## src/rtl/alu_writeback_pkg.sv

```systemverilog
// alu_writeback_pkg
//   Shared types for the ALU write-back stage: ALU opcode enum, data and PC
//   types, the buffered write-back entry, and the opcode classification
//   helper that decides whether an instruction writes its destination.
package alu_writeback_pkg;

  localparam int ADDR_W  = 32;
  localparam int DATA_W  = 32;
  localparam int REG_AW  = 5;
  localparam int PC_STEP = 1;

  typedef logic [DATA_W-1:0] data_t;
  typedef logic [ADDR_W-1:0] instruction_memory_address_t;

  // Encodings 16..31 are unassigned and treated as unknown (no write, no redirect).
  typedef enum logic [4:0] {
    OP_ADD  = 5'd0,
    OP_SUB  = 5'd1,
    OP_MUL  = 5'd2,
    OP_DIV  = 5'd3,
    OP_ABS  = 5'd4,
    OP_SLT  = 5'd5,
    OP_SEQ  = 5'd6,
    OP_SNEZ = 5'd7,
    OP_MIN  = 5'd8,
    OP_SLL  = 5'd9,
    OP_ADDI = 5'd10,
    OP_MULI = 5'd11,
    OP_DIVI = 5'd12,
    OP_SLLI = 5'd13,
    OP_JAL  = 5'd14,
    OP_BEQZ = 5'd15
  } alu_instruction_t;

  typedef struct packed {
    alu_instruction_t            instr;
    instruction_memory_address_t pc;
    data_t                       imm;
    data_t                       result;
    logic [REG_AW-1:0]           rd;
  } wb_entry_t;

  function automatic logic writes_rd(input alu_instruction_t op);
    case (op)
      OP_ADD, OP_SUB, OP_MUL, OP_DIV, OP_ABS, OP_SLT, OP_SEQ, OP_SNEZ,
      OP_MIN, OP_SLL, OP_ADDI, OP_MULI, OP_DIVI, OP_SLLI, OP_JAL: return 1'b1;
      default:                                                   return 1'b0;
    endcase
  endfunction

endpackage

```

## src/rtl/alu_writeback_skid_buffer.sv

```systemverilog
// wb_skid_buffer
//   Two-entry in-order FIFO of wb_entry_t sitting between the ALU pipeline
//   register and the register-file write port.
// Ports:
//   clk, rst_n       clock, async active-low reset (control state only)
//   push, push_entry enqueue an entry (caller guarantees not_full)
//   pop              dequeue the head (caller guarantees head_valid)
//   clear            drop every entry; dominates push and pop
//   head_valid       at least one entry held
//   head_entry       oldest entry
//   not_full         registered, derived from the post-edge occupancy
module wb_skid_buffer
  import alu_writeback_pkg::*;
(
  input  logic      clk,
  input  logic      rst_n,
  input  logic      push,
  input  wb_entry_t push_entry,
  input  logic      pop,
  input  logic      clear,
  output logic      head_valid,
  output wb_entry_t head_entry,
  output logic      not_full
);

  logic [1:0] count_q, count_d;
  logic       not_full_q, not_full_d;
  wb_entry_t  e0_q, e0_d;
  wb_entry_t  e1_q, e1_d;

  always_comb begin
    count_d = count_q;
    e0_d    = e0_q;
    e1_d    = e1_q;
    if (clear) begin
      count_d = 2'd0;
    end else begin
      case ({push, pop})
        2'b10: begin
          if (count_q == 2'd0) e0_d = push_entry;
          else                 e1_d = push_entry;
          count_d = count_q + 2'd1;
        end
        2'b01: begin
          e0_d    = e1_q;
          count_d = count_q - 2'd1;
        end
        // Push and pop together only happens at occupancy 1: new entry becomes head.
        2'b11: begin
          e0_d = push_entry;
        end
        default: ;
      endcase
    end
    not_full_d = (count_d < 2'd2);
  end

  always_ff @(posedge clk or negedge rst_n) begin
    if (!rst_n) begin
      count_q    <= 2'd0;
      not_full_q <= 1'b1;
    end else begin
      count_q    <= count_d;
      not_full_q <= not_full_d;
    end
  end

  // Payload storage needs no reset: it is only observed while count_q says valid.
  always_ff @(posedge clk) begin
    e0_q <= e0_d;
    e1_q <= e1_d;
  end

  assign head_valid = (count_q != 2'd0);
  assign head_entry = e0_q;
  assign not_full   = not_full_q;

endmodule

```

## src/rtl/alu_writeback.sv

```systemverilog
// alu_writeback
//   Retires ALU results: writes the register file, resolves JAL / taken BEQZ
//   into a one-cycle PC redirect, squashes wrong-path entries, and counts
//   retired instructions. A 2-entry skid buffer absorbs write-port stalls.
// Ports:
//   clk, rst_n          clock, async active-low reset
//   flush               drop all buffered entries at the edge
//   in_valid/in_ready   upstream handshake (in_ready registered)
//   in_instr..in_rd     instruction context and ALU result
//   rf_we/waddr/wdata   register-file write request (addr/data hold when idle)
//   wb_ready            register-file port grants the write this cycle
//   redirect_valid/pc   fetch redirect pulse and target (target holds)
//   retired_count       instructions retired since reset
module alu_writeback
  import alu_writeback_pkg::*;
#(
  parameter int CNT_W = 32
) (
  input  logic                        clk,
  input  logic                        rst_n,
  input  logic                        flush,
  input  logic                        in_valid,
  output logic                        in_ready,
  input  alu_instruction_t            in_instr,
  input  instruction_memory_address_t in_pc,
  input  data_t                       in_imm,
  input  data_t                       in_result,
  input  logic [REG_AW-1:0]           in_rd,
  output logic                        rf_we,
  output logic [REG_AW-1:0]           rf_waddr,
  output data_t                       rf_wdata,
  input  logic                        wb_ready,
  output logic                        redirect_valid,
  output instruction_memory_address_t redirect_pc,
  output logic [CNT_W-1:0]            retired_count
);

  wb_entry_t push_entry, head;
  logic      head_valid, not_full, push, retire, redirect, writes;
  logic      is_jal, beqz_taken;

  instruction_memory_address_t target, link;
  data_t                       wdata_now;

  logic [REG_AW-1:0]           waddr_q, waddr_d;
  data_t                       wdata_q, wdata_d;
  instruction_memory_address_t redir_pc_q, redir_pc_d;
  logic [CNT_W-1:0]            retired_q, retired_d;

  assign push_entry = '{instr: in_instr, pc: in_pc, imm: in_imm, result: in_result, rd: in_rd};
  assign push       = in_valid && not_full;

  // A redirect squashes everything behind the retiring branch, including a
  // same-edge acceptance, so it shares the clear path with flush.
  wb_skid_buffer u_buf (
    .clk        (clk),
    .rst_n      (rst_n),
    .push       (push),
    .push_entry (push_entry),
    .pop        (retire),
    .clear      (flush || redirect),
    .head_valid (head_valid),
    .head_entry (head),
    .not_full   (not_full)
  );

  always_comb begin
    writes     = head_valid && writes_rd(head.instr) && (head.rd != '0);
    is_jal     = (head.instr == OP_JAL);
    beqz_taken = (head.instr == OP_BEQZ) && (head.result == data_t'(1));
    retire     = head_valid && (!writes || wb_ready);
    redirect   = retire && (is_jal || beqz_taken);
    link       = head.pc + ADDR_W'(PC_STEP);
    target     = is_jal ? head.result[ADDR_W-1:0] : head.pc + head.imm[ADDR_W-1:0];
    wdata_now  = is_jal ? DATA_W'(link) : head.result;
    waddr_d    = writes   ? head.rd   : waddr_q;
    wdata_d    = writes   ? wdata_now : wdata_q;
    redir_pc_d = redirect ? target    : redir_pc_q;
    retired_d  = retired_q + (retire ? CNT_W'(1) : CNT_W'(0));
  end

  always_ff @(posedge clk or negedge rst_n) begin
    if (!rst_n) begin
      waddr_q    <= '0;
      wdata_q    <= '0;
      redir_pc_q <= '0;
      retired_q  <= '0;
    end else begin
      waddr_q    <= waddr_d;
      wdata_q    <= wdata_d;
      redir_pc_q <= redir_pc_d;
      retired_q  <= retired_d;
    end
  end

  assign in_ready       = not_full;
  assign rf_we          = writes;
  assign rf_waddr       = waddr_d;
  assign rf_wdata       = wdata_d;
  assign redirect_valid = redirect;
  assign redirect_pc    = redir_pc_d;
  assign retired_count  = retired_q;

endmodule

```

## config.mk

```make
export PLATFORM = asap7
export DESIGN_NAME = alu_writeback
export DESIGN_NICKNAME = d
export VERILOG_FILES = /design/src/rtl/alu_writeback_pkg.sv /design/src/rtl/alu_writeback_skid_buffer.sv /design/src/rtl/alu_writeback.sv
export SDC_FILE = /design/constraint.sdc
export NUM_CORES = 1
export LEC_CHECK = 0
export BUFFER_PORTS_ARGS = -buffer_cell BUFx2_ASAP7_75t_R
export CAP_MARGIN = 30
export CORE_UTILIZATION = 50
export CORNER = TC
export CTS_CLUSTER_SIZE = 25
export DETAILED_ROUTE_END_ITERATION = 12
export GPL_TIMING_DRIVEN = 0
export PLACE_DENSITY = 0.77
export SLEW_MARGIN = 20
export SYNTH_ARGS = -nofsm -noshare
export SYNTH_HDL_FRONTEND = slang
export SYNTH_SLANG_ARGS = --single-unit
```

## constraint.sdc

```tcl
# times in ps, capacitances in fF
create_clock -name clk -period 605 [get_ports clk]
set_clock_uncertainty 15 [all_clocks]
set_input_delay 0 -clock clk [delete_from_list [all_inputs] [get_ports clk]]
set_output_delay 0 -clock clk [all_outputs]
set_load 1 [all_outputs]
```

# ---- Yosys cells after proc, flatten, opt, wreduce, memory -nomap -nowiden
# Memory sizes are Yosys's and may differ from the RTL's. A register that Yosys moved wholly into a read port is not among the register bits.
# Cells that the tools add are included.
dict set report word_totals {
  mem_count 1
  output_inout_bits 104
  word_cells 60
  rom_bits 16
  reg_bits 316
  input_bits 111
}
dict set report classes {
  eq_ne 7
  order_cmp 1
  reduce_logical 16
  n_addsub 5
  n_bitwise 2
  muxes 12
}
# memory words word_bits rd rd_ports_with_merged_regs write_ports line_no
set memory_table {}
lappend memory_table {{(no name shown)} 16 1 1 1 0 alu_writeback_pkg.sv:44} ;# case (op)
# operator count
set ops {}
lappend ops {{106-bit one-hot mux with 3 select lines} 1}
lappend ops {{32-bit two-way mux} 4}
lappend ops {{106-bit two-way mux} 1}
lappend ops {{32-bit by 1-bit adder with 32-bit output} 1}
lappend ops {{32-bit by 1-bit adder with 32-bit output (second input constant)} 1}
lappend ops {{32-bit adder} 1}
lappend ops {{32-bit by 1-bit == test with 1-bit output (second input constant)} 1}
lappend ops {{5-bit by 4-bit == test with 1-bit output (second input constant)} 2}
lappend ops {{1-bit logical AND} 6}
lappend ops {{3-bit AND reduction} 2}
lappend ops {{5-bit two-way mux} 1}
lappend ops {{5-bit nonzero test} 1}
lappend ops {{2-bit == test (second input constant)} 2}
lappend ops {{4-bit two-way mux} 1}
lappend ops {{2-bit one-hot mux with 2 select lines} 1}
lappend ops {{1-bit logical OR} 3}
lappend ops {{3-bit nonzero test} 1}
lappend ops {{2-bit by 1-bit adder with 2-bit output (second input constant)} 1}
lappend ops {{2-bit by 1-bit == test with 1-bit output (second input constant)} 1}
lappend ops {{2-bit logical NOT} 1}
lappend ops {{2-bit less-than comparator (second input constant)} 1}
lappend ops {{1-bit two-way mux} 2}
lappend ops {{2-bit two-way mux} 1}
lappend ops {{2-bit by 1-bit inequality test with 1-bit output (second input constant)} 1}
lappend ops {{4 further kinds} 5}

# ---- Logic depth before layout (Yosys ltp)
# Gate-level depths: netlist of run 1.
dict set report logic_depth {
  word_depth 11
  depth_mapped 12
  mapped_depth_nobuf 10
}

# ---- By module
# A second synthesis of run 1 with hierarchy kept.
dict set report hier_totals {
  cells_unflattened 1896
  area_unflattened_um2 251.155
}
# mod cells_each n_inst seq_area_each_um2 area_per_inst_um2
set by_module_without_submodules {}
lappend by_module_without_submodules {wb_skid_buffer 1061 1 62.956 136.542}
lappend by_module_without_submodules {alu_writeback 835 1 38.287 114.613}

# ---- Worst setup path before layout of run 1
# Ideal clock, no wire load.
dict set report synth_path {
  kind {register to register}
  from {register u_buf.e0_q, in the netlist u_buf.head_entry[73]}
  to {register wdata_q[31]}
  arrival_ps 453.2
  path_stages_with_launch 10
  synth_period_minus_slack_ps 492.2
  n_path_buf 1
  setup_time_ps 23.9
  slack_ps 112.8
  t_required_ps 566.1
  cell_sequence {DFFHQNx1 > BUFx6f > OR5x1 > OR5x1 > OR5x1 > OR3x1 > OR5x1 > OA211x2 > INVx1 > AND3x2}
}
dict set report synth_between {
  elab_chain_len 3
}
# item line_no
set synth_rtl {}
lappend synth_rtl {{start, declared} alu_writeback_skid_buffer.sv:28} ;# wb_entry_t e0_q, e0_d;
lappend synth_rtl {{start signal, assigned} alu_writeback_skid_buffer.sv:70} ;# e0_q <= e0_d;
lappend synth_rtl {{32-bit by 1-bit adder with 32-bit output} alu_writeback.sv:73} ;# link = head.pc + ADDR_W'(PC_STEP);
lappend synth_rtl {{32-bit two-way mux} alu_writeback.sv:75} ;# wdata_now = is_jal ? DATA_W'(link) : head.result;
lappend synth_rtl {{32-bit two-way mux} alu_writeback.sv:77} ;# wdata_d = writes ? wdata_now : wdata_q;
lappend synth_rtl {{net rf_wdata[31]} alu_writeback.sv:31} ;# output data_t rf_wdata,
lappend synth_rtl {{end signal, assigned} alu_writeback.sv:90} ;# wdata_q <= wdata_d;
lappend synth_rtl {{end, declared} alu_writeback.sv:46} ;# data_t wdata_q, wdata_d;
# The timed path passes the listed nets, and every way through them passes these cells.
# A chain may end at the register's enable or synchronous reset.

# ---- Worst setup path in the final report of run 1
dict set report layout_path {
  from {register u_buf.e0_q, in the netlist u_buf.head_entry[71]}
  to {output rf_wdata[24]}
}
dict set report layout_between {
  elab_chain_len 3
}
# item line_no
set layout_rtl {}
lappend layout_rtl {{32-bit by 1-bit adder with 32-bit output} alu_writeback.sv:73}
lappend layout_rtl {{32-bit two-way mux} alu_writeback.sv:75}
lappend layout_rtl {{32-bit two-way mux} alu_writeback.sv:77}
lappend layout_rtl {{end, declared} alu_writeback.sv:31}
# No other way between the ends.

==> metrics.cfg, run 1 <==
[finish]
final_cells = 2792
fin_nets = 2730
antenna_cells_inserted = 0
final.fill_count = 2284
syn2layout_area_growth_pct = 31.1
post-route-cell-area_sq_um = 317
post_route_cells_drive_above_1_share = 0.515

[synthesis]
synth_xor_area_frac = 0.0671
async_flop_share = 0.328
main_combinational_cell_family_by_area_after_synthesis = compound AO/OA/AOI/OAI gates
synth-warning-count = 1
postSynthCellCount = 1706
synth_compound_area_frac = 0.265
ys_ff_latch = 317
synth_commonest_cells = DFFHQNx1 (213), NAND2x1 (168), AO21x1 (152), OA211x2 (152), AOI21x1 (145)
post_synth_fa_ha_maj_area_fraction = 0.0122
synth.largest_area_cell = DFFHQNx1
synthTopCellsByArea = DFFHQNx1 (26%), DFFASRHQNx1 (16%), OA211x2 (7.3%)
yosys.cell_count.top_type = DFFHQNx1
synthSimpleGateAreaFrac = 0.182
synth_flop_cell = DFFHQNx1
synth.avg_cell_area_sq_um = 0.142
synth.yosys.seq_area_share = 0.420
synth.cell_area_sq_um = 242
yosysTopAreaCellShare = 0.257
ys_types = 43

[sta]
finalMaxSlewViolations = 0
fmax_ghz = 1.72
setup_total_negative_slack_ps = 0
setup_violations = 0
smallest_hold_slack_ps = 3.15
setup_repair_after_global_routing_missed_its_margin = no
finalCritPeriodShare = 0.964
layout_setup_ws_ps = 22.0
slew_headroom = 0.658
timing_hold_violations_final = 0
fin_crit_ps = 583
max_slew.worst_pin.slew_ps = 110

[grt]
groute.layer.m3.usage = 0.276
gr-usage-all-layers = 0.129
first_pass_grt_wire_length_um = 9690
grt_busiest_layer = M2
grt_max_degree = 43
globalRoutem4Util = 0.0231
vias_in_the_first_global_route = 18100
global_route.overflow_total = 0
grt.m2_usage = 0.299

[detailed_routing]
route.m4.wl_um = 652
viasPerCell = 7.31
first_iter_violations = 440
routed_length_on_m2_um = 2300
num_vias = 20400
wl_um = 6540
firstDrtPassIters = 4
average_wire_per_cell_in_the_routed_design_um = 2.34
residual_antenna_violating_net_count_after_detailed_routing = 0
m3WireLength_um = 3360
route.detailed.drc = 0

[clocking]
clock_path_buffers = 3
tritoncts_num_sinks = 317
clk_pin_slew_worst_paths_ps = 18
clock-root-buffer = BUFx8
number_of_buffers_inserted_during_clock_tree_synthesis = 18
cts_tree = done
clkLatencyLatePin_ps = 90
cts.htree.levels = 1

[power_and_ir_drop]
vdd.ir_drop.worst_mv = 6.03
power_leakage_nw = 258
p_per_area_nw_per_um2 = 13100

[floorplan]
initial_utilization = 0.504
area_of_the_core_sq_um = 479
floorplan.die_area_sq_um = 576
die_width_um = 24.0
ioPinCount = 215
row_count = 81
die-height_um = 24.0

[placement]
cell_area_after_placement_sq_um = 268
detailedPlacementHpwl_um = 4670
number_of_port_buffers = 214
place_congestion = 0.613
worst_slack_at_placement_ps = 82.3
place_inst = 2187

[setup_path]
critical_path.max_fanout = 9
crit_slowest_cell = OR5x1
path_buf_inv = 3
critPathTopFamily = simple AND/OR/NAND/NOR gates
critPathRequiredTime_ps = 590
ff2ff_setup_slack_ps = 88
timing.setup.critical_path_class = flip-flop to output pin
timing.critical_path.cells = BUFx6f -> OR5x1 -> OR5x1 -> OR5x1 -> BUFx3 -> OR4x2 -> OR3x1 -> XNOR2x2 -> OA211x2 -> AOI21x1 -> BUFx2
crit_top_cell = OR5x1
critical_path.endpoint_type = output pin
signal_arrival_time_at_the_worst_endpoint_ps = 568
cpPeakStageDelay_ps = 61
start_kind = flip-flop

[min_path]
worst_hold_path_type = primary input to flip-flop

[status]
run_status = finished clean

[run]
max_cap_violations = 0

[tightest hold or removal path, stage by stage]
cell	delay, ps
BUFx2	15
BUFx2	17
BUFx2	17
BUFx2	17
BUFx2	18
AO21x1	20
BUFx2	18
[layout make-up]
cell class,instances,area [sq um],share of cell area
plain buffers,129,9.65,0.0304
clock buffers,28,7.13,0.0225
inverters,80,3.51,0.0111
clock inverters,4,0.569,0.00179
well taps,162,4.72,0.0149
tie cells,104,4.55,0.0143
repair buffers,789,58.3,0.184
multi-input cells,1179,127,0.401
flip-flops and latches,317,102,0.320
[state kept, by name, indices dropped and copies added, names as in the netlist, named ones only]
signal / count
u_buf.e1_q: 106
u_buf.head_entry: 106
redir_pc_q: 32
retired_count: 32
wdata_q: 32
waddr_q: 5
u_buf.count_q: 2
u_buf.not_full: 1
[metal layers]
metal / vias to the layer above / share of wire
M7: - / 0
M3: 1484 / 0.51
M5: 0 / 0.035
M4: 200 / 0.10
M1: 7637 / -
M2: 11100 / 0.35
M6: 0 / 0
[report_power, final]
part	internal (W)	leakage (nW)	switching, W
Sequential	0.00113	67.5	0.000248
Combinational	0.00116	179	0.00114
Clock	0.000249	11.4	0.000219
Total	0.00253	258	0.00160
[logic make-up after synthesis]
| group | after synthesis |
|---|---|
| AO/OA/AOI/OAI | 573 |
| AND/OR/NAND/NOR | 483 |
| flip-flops | 317 |
| buffers and inverters | 209 |
| XOR/XNOR | 101 |
| adder cells (fa/ha/maj) | 22 |
| other | 1 |
[stage by stage]
step | power [W] | util
2_1_floorplan | 0.00306 | -
3_3_place_gp | 0.00344 | 0.556
3_5_place_dp | 0.00346 | 0.558
4_1_cts | 0.00409 | 0.642
5_1_grt | 0.00426 | 0.661
6_report | 0.00414 | 0.661
[layout by cell type, fill, tap and decap left out, types with 3 or more instances in the layout]
cell type and n:
BUFx2 911, DFFHQNx1 213, NAND2x1 168, OA211x2 152
AO21x1 152, AOI21x1 145, NOR2x1 126, DFFASRHQNx1 104
TIEHIx1 104, INVx1 80, XNOR2x2 61, OR3x1 47
AND2x2 44, OA21x2 42, XOR2x2 39, OAI21x1 34
OR2x2 28, MAJx2 21, AND4x1 19, BUFx16f 16
OR4x1 13, OR5x1 10, AND3x1 9, NAND3x1 8
AOI211x1 8, AND5x1 7, OA22x2 6, AO221x1 6
BUFx3 6, OAI22x1 5, AOI22x1 5, AO222x2 4
BUFx24 4, BUFx6f 3, AO22x1 3, AO32x1 3
AOI221x1 3, BUFx8 3
[timing repair]
item / in CTS / in global routing
hold buffers: 445 / 124
setup buffers: 2 / 2
endpoints found under the hold margin: 323 / 126
pin swaps: 1 / 2
endpoints found under the setup margin: 2 / 3
resized for setup: 1 / 1
[final timing paths]
path | start | end | depth (start not counted)
worst max-delay path | u_buf.head_entry[71] | rf_wdata[24] | 11
worst min-delay path | in_imm[22] | u_buf.e1_q[59] | 7
worst max register to register | u_buf.count_q[0] | u_buf.head_entry[22] | 11
worst min register to register | u_buf.head_entry[102] | u_buf.head_entry[102] | 1
max in group asynchronous | rst_n | redir_pc_q[15] | 9
min in group asynchronous | rst_n | retired_count[19] | 8
No activity file was read; power rests on OpenSTA's default activity.
==> run 2: changes to the inputs <==
--- a/config.mk
+++ b/config.mk
@@ -13,6 +13,7 @@
 export DETAILED_ROUTE_END_ITERATION = 12
 export GPL_TIMING_DRIVEN = 0
 export PLACE_DENSITY = 0.77
+export RECOVER_POWER = 50
 export SLEW_MARGIN = 20
 export SYNTH_ARGS = -nofsm -noshare
 export SYNTH_HDL_FRONTEND = slang
==> run 2 against run 1 <==
  * Worst hold slack worse by 1.3 ps
  * Die area unchanged
  * Core utilization down 0.16 points
  * Sequential share of layout area up 0.078 points
  * Worst setup slack worse by 2.2 ps
  * Global-route usage unchanged
  * Register-to-register slack about the same
  * Final cell count unchanged
  * Flip-flop and latch count unchanged
  * Wire length up 0.11%
==> metrics.cfg, run 2 (synthesis results as in run 1) <==
[status]
run_status = finished clean

[grt]
grt_max_degree = 43  ; unchanged
first_pass_grt_wire_length_um = 9690  ; unchanged
global_route.overflow_total = 0  ; unchanged
vias_in_the_first_global_route = 18100  ; unchanged
gr-usage-all-layers = 0.129  ; unchanged

[min_path]
worst_hold_path_type = primary input to flip-flop

[finish]
post_route_cells_drive_above_1_share = 0.515  ; about the same
antenna_cells_inserted = 0  ; unchanged
layout.cells.most_common = BUFx2
final_cell_mix = BUFx2 (915), DFFHQNx1 (213), NAND2x1 (168), OA211x2 (152), AO21x1 (152)
final_cells = 2792  ; unchanged
final.fill_count = 2292  ; +0.35%
syn2layout_area_growth_pct = 30.8
fin_nets = 2730  ; unchanged

[clocking]
cts_tree = done
tritoncts_num_sinks = 317  ; unchanged
number_of_buffers_inserted_during_clock_tree_synthesis = 18  ; unchanged
clock-root-buffer = BUFx8
cts.htree.levels = 1  ; unchanged
clk_pin_slew_worst_paths_ps = 18  ; about the same
clkLatencyLatePin_ps = 92  ; +2 ps
clock_path_buffers = 3  ; unchanged

[floorplan]
initial_utilization = 0.504  ; unchanged
die_width_um = 24.0  ; unchanged
area_of_the_core_sq_um = 479  ; unchanged
die-height_um = 24.0  ; unchanged
ioPinCount = 215  ; unchanged
floorplan.die_area_sq_um = 576  ; unchanged
row_count = 81  ; unchanged

[setup_path]
timing.setup.critical_path_class = flip-flop to output pin
critical_path.max_fanout = 9  ; unchanged
signal_arrival_time_at_the_worst_endpoint_ps = 570  ; +2 ps
critPathRequiredTime_ps = 590  ; about the same
start_kind = flip-flop
timing.critical_path.cells = BUFx6f -> OR5x1 -> OR5x1 -> OR5x1 -> BUFx2 -> OR4x2 -> OR3x1 -> XNOR2x2 -> OA211x2 -> AOI21x1 -> BUFx2
path_buf_inv = 3  ; unchanged
critPathTopFamily = simple AND/OR/NAND/NOR gates
crit_top_cell = OR5x1
ff2ff_setup_slack_ps = 89  ; about the same
cpPeakStageDelay_ps = 62  ; about the same
critical_path.endpoint_type = output pin
crit_slowest_cell = OR5x1

[detailed_routing]
first_iter_violations = 443  ; +0.68%
residual_antenna_violating_net_count_after_detailed_routing = 0  ; unchanged
firstDrtPassIters = 5  ; +1
average_wire_per_cell_in_the_routed_design_um = 2.35  ; +0.11%
wl_um = 6550  ; +0.11%
viasPerCell = 7.29  ; -0.23%
route.detailed.drc = 0  ; unchanged
num_vias = 20400  ; -0.23%

[sta]
layout_setup_ws_ps = 19.9  ; -2.18 ps
setup_total_negative_slack_ps = 0  ; unchanged
finalMaxSlewViolations = 0  ; unchanged
fin_crit_ps = 585  ; +2.18 ps
max_slew.worst_pin.slew_ps = 217  ; +107 ps
smallest_hold_slack_ps = 1.82  ; -1.33 ps
finalCritPeriodShare = 0.967  ; +0.00360
setup_repair_after_global_routing_missed_its_margin = no
fmax_ghz = 1.71  ; -0.37%
timing_hold_violations_final = 0  ; unchanged
setup_violations = 0  ; unchanged
slew_headroom = 0.323  ; -0.335

[power_and_ir_drop]
intPower_w = 0.00253  ; about the same
p_clk_frac = 0.113  ; about the same
vdd.ir_drop.worst_mv = 6.03  ; about the same
switching_share = 0.388  ; about the same
p_per_area_nw_per_um2 = 13100  ; +0.19%
seq_power_share = 0.333  ; about the same
comb_power_share = 0.554  ; about the same
power.switching_w = 0.00160  ; about the same
power_leakage_nw = 257  ; -0.56%
total_power_w = 0.00414  ; about the same

[placement]
place_inst = 2187  ; unchanged
place_congestion = 0.613  ; unchanged
number_of_port_buffers = 214  ; unchanged
worst_slack_at_placement_ps = 82.3  ; unchanged
detailedPlacementHpwl_um = 4670  ; unchanged

[run]
max_cap_violations = 0  ; unchanged

## run 2: changes by cell type in the layout (fill, tap and decap cells not counted)
cell | before | now
OR3x1 | 47 | 48
BUFx3 | 6 | 4
BUFx24 | 4 | 2
BUFx2 | 911 | 915
OR3x2 | 1 | 0
## run 2: layout make-up
| class | count | area (sq um) | area share |
|---|---|---|---|
| Buffer | 129 | 9.64 | 0.0305 |
| Tap cell | 162 | 4.72 | 0.0149 |
| Timing Repair Buffer | 789 | 57.6 | 0.182 |
| Sequential cell | 317 | 102 | 0.321 |
| Clock buffer | 28 | 7.13 | 0.0225 |
| Tie cell | 104 | 4.55 | 0.0144 |
| Inverter | 80 | 3.51 | 0.0111 |
| Clock inverter | 4 | 0.569 | 0.00180 |
| Multi-Input combinational cell | 1179 | 127 | 0.402 |
## run 2: power by group through the flow
stage	Sequential (W)	Combinational (W)	Clock [W]
after floorplan	0.00134	0.00172	0
after global placement	0.00138	0.00205	0
after detailed placement	0.00139	0.00208	0
after CTS	0.00137	0.00225	0.000468
after global routing	0.00139	0.00238	0.000486
final	0.00138	0.00229	0.000469
## run 2: worst reg2reg max path: stages, from the launching register on
cell and delay [ps]:
DFFASRHQNx1 72, AND2x2 35, OR5x1 65, NAND2x1 33, OR3x1 23, BUFx2 33, INVx1 30, OR3x1 35
BUFx2 35, BUFx2 50, BUFx2 50, AOI21x1 20
## run 2: metrics by stage
step                      instance area, sq um  utilization
final                                      316        0.660
after global routing                       316        0.660
after CTS                                  308        0.642
after detailed placement                   268        0.558
after global placement                     267        0.556
after floorplan                            246            -
## run 2: final timing paths
kind                                      start              endpoint  cells after the start
min in group asynchronous                 rst_n     retired_count[25]                      8
setup / recovery           u_buf.head_entry[71]          rf_wdata[24]                     11
hold reg to reg             u_buf.head_entry[3]            waddr_q[3]                      1
hold / removal                       in_imm[22]        u_buf.e1_q[59]                      7
max in group asynchronous                 rst_n        redir_pc_q[15]                      9
setup reg to reg               u_buf.count_q[0]  u_buf.head_entry[22]                     11
## run 2: routing by layer
layer | routed length, um | share of wire | track usage
M7 | 0 | 0 | 0
M6 | 0 | 0 | 0
M5 | 226 | 0.034 | 0.0315
M4 | 667 | 0.10 | 0.0231
M3 | 3360 | 0.51 | 0.276
M2 | 2290 | 0.35 | 0.299
## run 2: repair_timing
| item | in CTS | in global routing |
|---|---|---|
| setup endpoints to repair | 2 | 3 |
| setup buffers | 2 | 2 |
| pin swaps | 1 | 2 |
| gates resized for setup | 1 | 1 |
| hold buffers | 445 | 124 |
| endpoints found under the hold margin | 323 | 126 |
==> run 3: changes to the inputs <==
--- a/config.mk
+++ b/config.mk
@@ -12,7 +12,7 @@
 export CTS_CLUSTER_SIZE = 25
 export DETAILED_ROUTE_END_ITERATION = 12
 export GPL_TIMING_DRIVEN = 0
-export PLACE_DENSITY = 0.77
+export PLACE_DENSITY = 0.79
 export RECOVER_POWER = 50
 export SLEW_MARGIN = 20
 export SYNTH_ARGS = -nofsm -noshare
==> constraint.sdc (replaced) <==
# times in ps, capacitances in fF
create_clock -name clk -period 470 [get_ports clk]
set_clock_uncertainty 15 [all_clocks]
set_input_delay 0 -clock clk [delete_from_list [all_inputs] [get_ports clk]]
set_output_delay 0 -clock clk [all_outputs]
set_load 1 [all_outputs]
==> run 3 against run 2 <==
  * The flow now finishes with violations (setup timing)
  * Die area stayed put
  * Register-to-register slack got worse by 99 ps
  * Worst setup slack got worse by 93 ps
  * Core utilization rose by 1.9 points
  * Worst hold slack got worse by 1.3 ps
  * Non-clock buffer count rose by 98
  * Final cell count is 3.5% higher
  * First-iteration DRC count grew 3.8%
  * Critical path depth is 1 higher
  * Flip-flop and latch count is the same
  * Final area rose by 2.9%
  * Wire length is 5.0% higher
==> metrics.cfg, run 3 (synthesis results as in run 1) <==
[floorplan]
die_width_um = 24.0  ; unchanged
floorplan.die_area_sq_um = 576  ; unchanged
initial_utilization = 0.504  ; unchanged
area_of_the_core_sq_um = 479  ; unchanged
die-height_um = 24.0  ; unchanged
ioPinCount = 215  ; unchanged
row_count = 81  ; unchanged

[power_and_ir_drop]
total_power_w = 0.00554  ; +34%
power_leakage_nw = 272  ; +5.8%
vdd.ir_drop.worst_mv = 9.16  ; +52%
p_per_area_nw_per_um2 = 17000  ; +30%

[detailed_routing]
firstDrtPassIters = 6  ; +1
route.detailed.drc = 0  ; unchanged
first_iter_violations = 460  ; +3.8%
residual_antenna_violating_net_count_after_detailed_routing = 0  ; unchanged
wl_um = 6880  ; +5.0%
average_wire_per_cell_in_the_routed_design_um = 2.38  ; +1.4%
num_vias = 21200  ; +4.0%
viasPerCell = 7.33  ; +0.49%

[sta]
fmax_ghz = 1.84
slew_headroom = 0.285  ; -0.0377
layout_setup_ws_ps = -73.2  ; -93.1 ps
fin_crit_ps = 543
timing_hold_violations_final = 0  ; unchanged
finalCritPeriodShare = 1.16
setup_violations = 74  ; +74
finalMaxSlewViolations = 0  ; unchanged
max_slew.worst_pin.slew_ps = 229  ; +12.1 ps
setup_repair_after_global_routing_missed_its_margin = yes

[clocking]
number_of_buffers_inserted_during_clock_tree_synthesis = 18  ; unchanged
tritoncts_num_sinks = 317  ; unchanged
clock-root-buffer = BUFx8
clock_path_buffers = 3  ; unchanged
cts.htree.levels = 1  ; unchanged
clk_pin_slew_worst_paths_ps = 24  ; +5 ps
clkLatencyLatePin_ps = 94  ; +2 ps
cts_tree = done

[setup_path]
critPathRequiredTime_ps = 455  ; -135 ps
signal_arrival_time_at_the_worst_endpoint_ps = 528  ; -42 ps
cpPeakStageDelay_ps = 65  ; +3 ps
critical_path.max_fanout = 10  ; +1
timing.critical_path.cells = AND4x1 -> AND5x1 -> AND4x1 -> NOR2x1 -> OR3x1 -> BUFx2 -> INVx1 -> BUFx2 -> BUFx2 -> OAI21x1 -> OA21x2 -> BUFx3
critical_path.endpoint_type = output pin
crit_slowest_cell = DFFHQNx1
crit_top_cell = BUFx2
timing.setup.critical_path_class = flip-flop to output pin
start_kind = flip-flop

[finish]
utilization = 0.679  ; +0.0192
final.fill_count = 2263  ; -1.3%
fin_nets = 2828  ; +3.6%
antenna_cells_inserted = 0  ; unchanged
final_cell_mix = BUFx2 (874), DFFHQNx1 (213), NAND2x1 (167), OA211x2 (152), AO21x1 (149)
layout.cells.most_common = BUFx2
syn2layout_area_growth_pct = 34.6
post-route-cell-area_sq_um = 326  ; +2.9%
post_route_cells_drive_above_1_share = 0.537  ; +0.0226

[grt]
grt_max_degree = 45  ; +4.7%
first_pass_grt_wire_length_um = 10000  ; +3.6%
global_route.overflow_total = 0  ; unchanged
gr-usage-all-layers = 0.135  ; +0.00562
vias_in_the_first_global_route = 18700  ; +3.2%

[placement]
cell_area_after_placement_sq_um = 268  ; about the same
worst_slack_at_placement_ps = -40.9  ; -123 ps
place_congestion = 0.583  ; -5.0%
number_of_port_buffers = 214  ; unchanged
detailedPlacementHpwl_um = 4660  ; -0.31%

[run]
max_cap_violations = 0  ; unchanged

[status]
run_status = finished with violations
violations = setup timing

[min_path]
worst_hold_path_type = primary input to flip-flop

## run 3: layout make-up
type	count	area, sq um	share of cell area
inverters	80	3.57	0.0110
plain buffers	126	9.64	0.0296
clock inverters	9	0.787	0.00242
well taps	162	4.72	0.0145
tie cells	104	4.55	0.0140
flip-flops and latches	317	102	0.312
clock buffers	23	6.28	0.0193
multi-input cells	1179	127	0.391
repair buffers	890	67.1	0.206
## run 3: final timing paths
path	depth (start not counted)	slack (ps)	from	end
max	12	-73	u_buf.head_entry[19]	redirect_pc[29]
min	7	0.5	in_result[14]	u_buf.e1_q[19]
max reg2reg	12	-10	u_buf.head_entry[19]	u_buf.head_entry[13]
min reg2reg	1	37	u_buf.head_entry[102]	u_buf.head_entry[102]
max in group asynchronous	9	200	rst_n	wdata_q[24]
min in group asynchronous	8	26	rst_n	retired_count[3]
## run 3: metrics by stage
stage               instances  TNS [ps]  hold slack [ps]
global placement         2185     -1179             12.5
finish                   2890     -2294            0.543
CTS                      2728     -1335            -36.1
global route             2890     -2977            0.549
floorplan                1809     -39.2            -41.7
detailed placement       2187     -1381            -1.15
## run 3: timing repair
action	CTS	global route
pin swaps	58	29
setup endpoints to repair	114	102
hold endpoints to repair	323	126
hold buffers	455	133
setup buffers	54	33
gates resized for setup	72	27
## run 3: report_power, final
part           total [W]  internal, W  switching (W)
Sequential       0.00175      0.00145       0.000296
Clock           0.000582     0.000290       0.000292
Combinational    0.00321      0.00166        0.00155
Total            0.00554      0.00340        0.00214
## run 3: per-layer routing
layer	global-route usage	vias up	wire length, um
M7	0	-	0
M6	0	0	0
M5	0.0359	0	291
M4	0.0291	235	811
M3	0.288	1608	3500
M2	0.304	11500	2280
M1	-	7833	-
## run 3: critical path: cells and delay by family (launching register included)
| family | cells | cell delay (ps) |
|---|---|---|
| AOI/OAI and AO/OA | 2 | 41 |
| buffers and inverters | 5 | 165 |
| DFF | 1 | 65 |
| and+or+nand+nor | 5 | 160 |
